$ cat src/rtl/if_stage.sv
// Instruction fetch stage: PC register, next-PC select (branch > jump > stall > sequential)
// and the fetch/decode pipeline register with an accepted-instruction counter.
module if_stage #(
  parameter logic [31:0] RESET_PC = 32'h0000_0000
) (
  input  logic        clock,
  input  logic        reset,
  input  logic        stall,
  input  logic        branch_taken,
  input  logic [31:0] branch_target,
  input  logic        jump,
  input  logic [25:0] jump_index,
  output logic [31:0] imem_addr,
  input  logic [31:0] imem_data,
  output logic [31:0] instr,
  output logic [31:0] instr_pc4,
  output logic        valid,
  output logic [31:0] fetch_count
);

  localparam logic [31:0] ResetPcAligned = {RESET_PC[31:2], 2'b00};

  typedef enum logic [1:0] {
    EdgeBranch,
    EdgeJump,
    EdgeHold,
    EdgeAdvance
  } edge_kind_e;

  logic [31:0] pc_q, pc_d;
  logic [31:0] instr_q, instr_d;
  logic [31:0] instr_pc4_q, instr_pc4_d;
  logic        valid_q, valid_d;
  logic [31:0] fetch_count_q, fetch_count_d;

  logic [31:0] pc4;
  logic [31:0] jump_target;
  logic [31:0] branch_target_aligned;
  edge_kind_e  edge_kind;

  assign pc4                   = pc_q + 32'd4;
  assign jump_target           = {pc4[31:28], jump_index, 2'b00};
  assign branch_target_aligned = branch_target & ~32'h0000_0003;

  always_comb begin
    edge_kind = EdgeAdvance;
    if (branch_taken) begin
      edge_kind = EdgeBranch;
    end else if (jump) begin
      edge_kind = EdgeJump;
    end else if (stall) begin
      edge_kind = EdgeHold;
    end
  end

  // Redirects squash the word fetched at the old PC so it never reaches decode.
  always_comb begin
    pc_d          = pc_q;
    instr_d       = instr_q;
    instr_pc4_d   = instr_pc4_q;
    valid_d       = valid_q;
    fetch_count_d = fetch_count_q;
    unique case (edge_kind)
      EdgeBranch: begin
        pc_d        = branch_target_aligned;
        instr_d     = 32'h0000_0000;
        instr_pc4_d = 32'h0000_0000;
        valid_d     = 1'b0;
      end
      EdgeJump: begin
        pc_d        = jump_target;
        instr_d     = 32'h0000_0000;
        instr_pc4_d = 32'h0000_0000;
        valid_d     = 1'b0;
      end
      EdgeHold: begin
      end
      EdgeAdvance: begin
        pc_d          = pc4;
        instr_d       = imem_data;
        instr_pc4_d   = pc4;
        valid_d       = 1'b1;
        fetch_count_d = fetch_count_q + 32'd1;
      end
      default: begin
      end
    endcase
  end

  always_ff @(posedge clock or posedge reset) begin
    if (reset) begin
      pc_q          <= ResetPcAligned;
      instr_q       <= 32'h0000_0000;
      instr_pc4_q   <= 32'h0000_0000;
      valid_q       <= 1'b0;
      fetch_count_q <= 32'h0000_0000;
    end else begin
      pc_q          <= pc_d;
      instr_q       <= instr_d;
      instr_pc4_q   <= instr_pc4_d;
      valid_q       <= valid_d;
      fetch_count_q <= fetch_count_d;
    end
  end

  assign imem_addr   = pc_q;
  assign instr       = instr_q;
  assign instr_pc4   = instr_pc4_q;
  assign valid       = valid_q;
  assign fetch_count = fetch_count_q;

endmodule

$ cat config.mk
export PLATFORM = asap7
export DESIGN_NAME = if_stage
export DESIGN_NICKNAME = d
export VERILOG_FILES = /design/src/rtl/if_stage.sv
export SDC_FILE = /design/constraint.sdc
export NUM_CORES = 1
export LEC_CHECK = 0
export BUFFER_PORTS_ARGS = -buffer_cell BUFx3_ASAP7_75t_R
export CORE_MARGIN = 1.2
export CORE_UTILIZATION = 53
export CORNER = TC
export CTS_CLUSTER_SIZE = 10
export DETAILED_ROUTE_END_ITERATION = 16
export GPL_TIMING_DRIVEN = 0
export PLACE_DENSITY = 0.88
export RECOVER_POWER = 25
export SETUP_SLACK_MARGIN = 5.0
export SYNTH_ARGS = -nofsm -noshare
export SYNTH_HDL_FRONTEND = slang
export SYNTH_SLANG_ARGS = --single-unit
$ cat constraint.sdc
# times in ps, capacitances in fF
create_clock -name clock -period 447 [get_ports clock]
set_input_delay 44.7 -clock clock [delete_from_list [all_inputs] [get_ports clock]]
set_output_delay 44.7 -clock clock [all_outputs]
set_load 1 [all_outputs]
==> reports/metrics.yaml, run 1 <==
synth:
  synthArstFlopShare_pct: 100
  synth_common_cells: "153 x INVx1, 125 x DFFASRHQNx1, 48 x AO21x1"
  syn_area_um2: 96.7
  yosysWarnings: 1
  synth_top_cell_by_area: "DFFASRHQNx1"
  syn-instance-count: 666
  ys.flop_type: "DFFASRHQNx1"
  yosys-top-cells-area: "DFFASRHQNx1 49%, INVx1 6.9%, AO22x1 4.9%"
  yosysUniqueCellTypes: 32
  syn_avg_cell_area_um2: 0.145
  ys_seq_area_share_pct: 49.0
  ys_ff_latch: 125
  yosysMostFrequentCell: "INVx1"
  synth_top_area_share_pct: 49.0
clock_network:
  htreeDepth: 4
  hold_buffers: 85
  cts_made_buffers: 17
  cts_max_path_buffers: 2
  cts.sinks: 125
  postCtsSetupRepairBufs: 0
  cts_tree: "built"
  cts_root_buf: "BUFx4"
  clk_latency_ps: 85
  cts.clk_slew.worst_paths_ps: 14
  cts_resized: 0
sta:
  worst_slew_pin_slew_ps: 260
  fmaxAchievable_mhz: 2370
  hold_viol: 0
  maxSlewHeadroom_pct: 18.9
  rsz0062_at_grt: "false"
  fin_crit_sh_pct: 94.3
  skew_ps: 6.86
  finalSetupViolations: 0
  finalMaxSlewViolations: 0
  min_period_ps: 422
final_layout:
  layout.nets: 1216
  stdcell_count: 1231
  drive_above_1_share_pct: 40.8
  antenna_cells: 0
  nFillCells: 823
  finish.instance_area_um2: 136
  syn_to_final_growth_pct: 40.5
  utilization_pct: 76.4
grt:
  grt_max_degree: 55
  grt.total_usage_pct: 12.7
  grt_pass1_wl_um: 4000
  grt_pass1_vias: 7704
  grt-ovfl-total: 0
worst_setup_path:
  cp_slowest_cell: "DFFASRHQNx1"
  rr_worst_depth: 8
  cp_data_required_time_ps: 521
  critPathLaunchType: "register"
  r2r-end: "instr_pc4[20]"
  r2r-start: "imem_addr[3]"
  critPathKind: "register to register"
  path_delay_family: "simple AND/OR/NAND/NOR gates"
  cp_cell_sequence: "OR5x1 -> BUFx3 -> OR5x1 -> BUFx3 -> OR3x1 -> OR3x1 -> XNOR2x1 -> AO22x2"
  startpoint: "imem_addr[3]"
  crit_buf_inv: 2
  max_stage_delay_ps: 83
  cp-end-kind: "register"
  crit_fanout: 10
  r2r_setup_slack_ps: 25
  arrival_ps: 496
floorplanning:
  die_x_um: 15.9
  start_util_pct: 54.4
  die_area_um2: 253
  ios: 224
  num_rows: 49
  die_h_um: 15.9
  coreArea_um2: 178
drt:
  drt_iter0_drc: 182
  m2_length_um: 815
  wl_m4_um: 389
  wirelength_um: 2630
  m3WireLength_um: 1300
  vias: 8302
  first_pass_iters: 4
  viasPerCell: 6.74
  drt-wirelength-per-cell_um: 2.14
  drtAntennaViolNets: 0
  drc: 0
place:
  dpl.hpwl_um: 1910
  placed_area_um2: 125
  place_congestion: 0.576
  portBuffers: 216
  dp_cells: 1109
power:
  peakVddDrop_uv: 2760
  pwr-share-comb_pct: 24.4
  p_total_uw: 841
  p_int_uw: 581
  p_leak_uw: 0.103
  sw_frac_of_total_pct: 31.0
  power.density_nw_per_um2: 6190
  switching_power_uw: 261
  p_clk_share_pct: 41.0
  seqPwrFrac_pct: 34.6
worst_hold_path:
  whs_endpoint: "imem_addr[14]"
  holdPathStages: 4
  hp-start: "jump_index[12]"
  hold_path.class: "input pin to register"
run:
  drv_cap: 0
status:
  status: "finished clean"
## kinds of logic after synthesis
family	Yosys count	share of synthesized area [%]
flip-flops	125	49.0
XOR/XNOR	35	5.86
AO/OA/AOI/OAI	176	22.2
buffers and inverters	197	10.4
AND/OR/NAND/NOR	131	12.5
other	2	0.0904
## cell usage in the layout (no fill, tap or decap), types with 2 or more instances in the layout
master         n
AO32x1        20
AO21x1        48
OA211x2        2
AO22x1        36
BUFx10        19
DFFASRHQNx1  125
AND2x2        16
TIELOx1        4
OR3x1         32
AO22x2         3
BUFx2        133
OAI21x1       13
AO221x1        3
AND3x1         2
INVx4          3
NOR2x1         5
BUFx3        220
OR5x1         12
OA21x2        10
OR4x1         13
NAND2x1       35
AOI22x1       17
AOI211x1      21
XNOR2x1        4
XNOR2x2       29
BUFx8          2
TIEHIx1      125
OR2x2         15
INVx3          4
INVx1        153
XOR2x2         2
## per-stage QoR
step | setup TNS [ps] | hold slack [ps] | setup slack (ps)
floorplan | 0 | 51.4 | 64.2
global placement | -4445 | 57.3 | -41.6
detailed placement | 0 | 56.9 | 36.2
CTS | 0 | 0.234 | 32.1
global route | 0 | 0.237 | 19.9
finish | 0 | 1.91 | 25.4
## layer usage
| layer | part of all wire (%) | track usage (%) |
|---|---|---|
| M6 | 0 | 0 |
| M2 | 31 | 27.1 |
| M4 | 15 | 5.06 |
| M7 | 0 | 0 |
| M3 | 49 | 26.0 |
| M5 | 4.8 | 3.73 |
## final cells by class
class | count | area (um2) | share of cell area [%]
flip-flops and latches | 125 | 47.4 | 34.9
multi-input cells | 342 | 39.2 | 28.9
plain buffers | 44 | 3.35 | 2.47
clock buffers | 23 | 4.40 | 3.24
inverters | 153 | 6.69 | 4.93
repair buffers | 309 | 25.7 | 18.9
tie cells | 129 | 5.64 | 4.15
clock inverters | 8 | 0.656 | 0.483
well taps | 98 | 2.86 | 2.10
## worst max-delay path by stage
| stage | cells past startpoint | slack (ps) | endpoint |
|---|---|---|---|
| floorplan | 7 | 64 | imem_addr[21] |
| global placement | 2 | -42 | instr_pc4[7] |
| detailed placement | 7 | 36 | imem_addr[21] |
| CTS | 8 | 32 | instr_pc4[20] |
| global route | 8 | 20 | instr_pc4[20] |
| finish | 8 | 25 | instr_pc4[20] |
## sequential cells by signal, summed over array words and instances, names as in the netlist
register and cells:
fetch_count 32, instr 32, imem_addr 30, instr_pc4 30, valid 1
## worst register-to-register path, stage delays in order, from the launching register on
cell,delay (ps)
DFFASRHQNx1,83
OR5x1,53
BUFx3,28
OR5x1,59
BUFx3,33
OR3x1,51
OR3x1,48
XNOR2x1,29
AO22x2,28
## power groups by stage
| stage | clock network [uW] | registers [uW] | logic, uW |
|---|---|---|---|
| 2_1_floorplan | 0 | 292 | 116 |
| 3_3_place_gp | 0 | 296 | 188 |
| 6_report | 345 | 291 | 205 |
| 3_5_place_dp | 0 | 295 | 192 |
| 5_1_grt | 359 | 293 | 216 |
| 4_1_cts | 348 | 291 | 205 |
No activity file was read; power rests on OpenSTA's default activity.
==> inputs of run 2 (changes only) <==
==> constraint.sdc (replaced) <==
# times in ps, capacitances in fF
create_clock -name clock -period 470 [get_ports clock]
set_input_delay 47 -clock clock [delete_from_list [all_inputs] [get_ports clock]]
set_output_delay 47 -clock clock [all_outputs]
set_load 1 [all_outputs]
==> reports/metrics.yaml, run 2 (same netlist as run 1, synthesis figures left out) <==
status:
  status: "finished clean"
floorplanning:
  ios: 224
  coreArea_um2: 178
  num_rows: 49
  die_h_um: 15.9
  die_area_um2: 253
  start_util_pct: 54.4
  die_x_um: 15.9
sta:
  hold_viol: 0
  min_period_ps: 421
  finalSetupViolations: 0
  fin_crit_sh_pct: 89.6
  worst_slew_pin_slew_ps: 259
  hold_ws_ps: 2.89
  setup_ws_ps: 48.8
  finalMaxSlewViolations: 0
  fmaxAchievable_mhz: 2370
  maxSlewHeadroom_pct: 18.9
  skew_ps: 7.21
  rsz0062_at_grt: "false"
grt:
  grt_pass1_vias: 7594
  grt.total_usage_pct: 12.4
  grt-ovfl-total: 0
  grt_max_degree: 55
  grt_pass1_wl_um: 3910
worst_setup_path:
  r2r_setup_slack_ps: 49
  r2r-start: "imem_addr[3]"
  crit_fanout: 10
  critPathLaunchType: "register"
  arrival_ps: 496
  rr_worst_depth: 8
  cp_cell_sequence: "OR5x1 -> BUFx3 -> OR5x1 -> BUFx3 -> OR3x1 -> OR3x1 -> XNOR2x1 -> AO22x2"
  cp-end-kind: "register"
  cp_slowest_cell: "DFFASRHQNx1"
  cp_data_required_time_ps: 545
  r2r-end: "instr_pc4[20]"
  critPathKind: "register to register"
  max_stage_delay_ps: 84
drt:
  viasPerCell: 6.71
  drt-wirelength-per-cell_um: 2.12
  m2_length_um: 805
  drtAntennaViolNets: 0
  m3WireLength_um: 1260
  wl_m4_um: 399
  drt_iter0_drc: 162
  vias: 8216
  wirelength_um: 2600
  first_pass_iters: 4
  drc: 0
  top_layer_used: "M5"
final_layout:
  antenna_cells: 0
  nFillCells: 840
  final_common_cell: "BUFx3"
  syn_to_final_growth_pct: 39.9
  drive_above_1_share_pct: 40.4
  multi_input_area_um2: 39.2
  layout_common_cells: "220 x BUFx3, 153 x INVx1, 126 x BUFx2, 125 x DFFASRHQNx1, 125 x TIEHIx1"
  layout.nets: 1209
  seq_area_um2: 47.4
worst_hold_path:
  hp-start: "branch_target[11]"
  holdPathStages: 4
  whs_endpoint: "imem_addr[11]"
  hold_path.class: "input pin to register"
power:
  pwr-share-comb_pct: 24.3
  switching_power_uw: 248
  p_int_uw: 552
  sw_frac_of_total_pct: 31.0
  p_total_uw: 799
  peakVddDrop_uv: 2600
  power.density_nw_per_um2: 5910
  seqPwrFrac_pct: 34.6
  p_clk_share_pct: 41.1
  p_leak_uw: 0.102
clock_network:
  cts_max_path_buffers: 2
  cts.clk_slew.worst_paths_ps: 15
  clk_latency_ps: 85
  postCtsSetupRepairBufs: 0
  cts.sinks: 125
  cts_tree: "built"
  cts_root_buf: "BUFx4"
  cts_made_buffers: 17
  htreeDepth: 4
  hold_buffers: 70
  cts_resized: 0
place:
  place_congestion: 0.576
  place_ws_ps: 59.2
  dpl.hpwl_um: 1910
  portBuffers: 216
run:
  drv_cap: 0
run 2: layout make-up:
class                   instances  share of cell area (%)
plain buffers                  44                    2.48
inverters                     153                    4.94
repair buffers                302                    18.6
tie cells                     129                    4.17
clock buffers                  23                    3.25
clock inverters                 8                   0.485
well taps                      98                    2.11
flip-flops and latches        125                    35.0
multi-input cells             342                    29.0
run 2: how the worst max path moves through the flow:
stage,start,endpoint,slack [ps]
floorplan,reset,fetch_count[0],87
global placement,reset,instr_pc4[7],-21
detailed placement,imem_addr[3],imem_addr[21],59
CTS,imem_addr[3],instr_pc4[20],55
global route,imem_addr[3],instr_pc4[20],43
finish,imem_addr[3],instr_pc4[20],49
run 2: power groups by stage:
stage	Sequential [uW]	Combinational (uW)	Clock, uW
after global routing	279	204	342
after detailed placement	281	183	0
after floorplan	278	110	0
final	277	194	328
after global placement	281	178	0
after CTS	276	193	331
run 2: per-stage QoR:
stage	instances	setup TNS, ps	util, %	instance area, um2
after CTS	1210	0	76.0	135
final	1224	0	76.1	135
after detailed placement	1109	0	70.2	125
after global placement	1107	-1858	69.7	124
after global routing	1224	0	76.1	135
after floorplan	793	0	-	102
run 2: worst max-delay path, delay by kind of cell (launching register included):
| family | cells | cell delay, ps |
|---|---|---|
| xor+xnor | 1 | 29 |
| simple gates | 4 | 206 |
| buf+inv | 2 | 60 |
| flops | 1 | 84 |
| compound gates | 1 | 27 |
run 2: layer usage:
metal	vias up	track usage (%)
M2	4338	26.4
M1	2973	-
M4	139	5.13
M3	766	25.3
M7	-	0
M6	0	0
M5	0	3.65
==> inputs of run 3 (changes only) <==
==> constraint.sdc (replaced) <==
# times in ps, capacitances in fF
create_clock -name clock -period 405 [get_ports clock]
set_input_delay 40.5 -clock clock [delete_from_list [all_inputs] [get_ports clock]]
set_output_delay 40.5 -clock clock [all_outputs]
set_load 1 [all_outputs]
==> reports/metrics.yaml, run 3 (same netlist as run 1, synthesis figures left out) <==
status:
  status: "finished clean"
power:
  power.density_nw_per_um2: 6780
  peakVddDrop_uv: 3020
  p_leak_uw: 0.107
floorplanning:
  num_rows: 49
  coreArea_um2: 178
  die_x_um: 15.9
  die_area_um2: 253
  start_util_pct: 54.4
  ios: 224
  die_h_um: 15.9
clock_network:
  cts.clk_slew.worst_paths_ps: 15
  cts_made_buffers: 17
  cts_root_buf: "BUFx4"
  cts.sinks: 125
  cts_tree: "built"
  htreeDepth: 4
  cts_max_path_buffers: 2
  clk_latency_ps: 85
final_layout:
  stdcell_count: 1265
  drive_above_1_share_pct: 42.8
  final_common_cell: "BUFx3"
  antenna_cells: 0
  layout_common_cells: "237 x BUFx3, 153 x INVx1, 148 x BUFx2, 125 x DFFASRHQNx1, 125 x TIEHIx1"
  finish.instance_area_um2: 139
  layout.nets: 1250
  syn_to_final_growth_pct: 43.5
  utilization_pct: 78.0
drt:
  drtAntennaViolNets: 0
  vias: 8501
  drt-wirelength-per-cell_um: 2.13
  drc: 0
  wirelength_um: 2690
  first_pass_iters: 4
  viasPerCell: 6.72
  drt_iter0_drc: 165
worst_setup_path:
  cp_data_required_time_ps: 467
  cp-end-kind: "register"
  arrival_ps: 455
  r2r-start: "fetch_count[1]"
  critPathLaunchType: "register"
  critPathKind: "register to register"
  crit_fanout: 9
  startpoint: "fetch_count[1]"
place:
  dp_cells: 1109
  dpl.hpwl_um: 1910
  placed_area_um2: 125
  place_congestion: 0.576
  portBuffers: 216
  place_ws_ps: -5.81
sta:
  finalMaxSlewViolations: 0
  min_period_ps: 392
  finalSetupViolations: 0
  finalSetupTns_ps: 0
  setup_ws_ps: 12.8
  fmaxAchievable_mhz: 2550
  maxSlewHeadroom_pct: 20.0
  fin_crit_sh_pct: 96.8
  rsz0062_at_grt: "false"
  skew_ps: 7.13
  worst_slew_pin_slew_ps: 256
  hold_viol: 0
grt:
  grt_pass1_wl_um: 4060
  grt-ovfl-total: 0
  grt_max_degree: 55
  grt_pass1_vias: 7808
  grt.total_usage_pct: 12.8
run:
  drv_cap: 0
worst_hold_path:
  hold_path.class: "input pin to register"
  hp-start: "jump_index[24]"
[run 3: cell count changes in the layout (fill, tap and decap cells not counted), sizes merged]
| cell | delta |
|---|---|
| BUF | +41 |
[run 3: repair_timing]
item,4_1_cts,5_1_grt
resized for setup,2,3
hold buffers,104,3
setup buffers,2,16
pin swaps,2,4
setup endpoints to repair,11,18
endpoints found under the hold margin,86,3
[run 3: metrics by stage]
step,power [uW],hold WS (ps)
3_3_place_gp,534,57.3
4_1_cts,937,0.0240
5_1_grt,970,0.386
2_1_floorplan,450,47.2
3_5_place_dp,538,56.7
6_report,941,2.32
[run 3: final cells by class]
type                            count  area (um2)
Timing Repair Buffer              343        28.4
Inverter                          153        6.69
Tie cell                          129        5.64
Sequential cell                   125        47.4
Tap cell                           98        2.86
Buffer                             44        3.47
Clock inverter                      8       0.656
Multi-Input combinational cell    342        39.2
Clock buffer                       23        4.40
Fill cell                         784        39.1
[run 3: path summary, 6_finish.rpt]
kind | to | slack, ps | depth (start not counted)
worst min-delay path | imem_addr[26] | 2 | 4
min in group asynchronous | fetch_count[29] | 55 | 4
worst max-delay path | fetch_count[28] | 13 | 8
max in group asynchronous | imem_addr[15] | 56 | 6
worst max register to register | fetch_count[28] | 13 | 8
worst min register to register | instr_pc4[26] | 56 | 1
[run 3: metal layers]
metal	GRT usage, %	wire (um)	share of wire [%]
M2	27.2	823	31
M3	26.8	1330	49
M4	5.03	410	15
M5	3.65	130	4.8
M6	0	0	0
M7	0	0	0
[run 3: worst max-delay path, stage by stage (launching register included)]
cell	delay (ps)
DFFASRHQNx1	71
OR5x1	45
OR4x2	57
OR4x1	41
BUFx3	27
OR3x1	31
BUFx3	26
OR5x1	54
XNOR2x1	16
[run 3: where the power goes]
part           internal, uW  leakage, uW  switching, uW  total (uW)
logic                   130       0.0797            111         241
clock network           230      0.00724            150         380
registers               290       0.0198           29.3         319
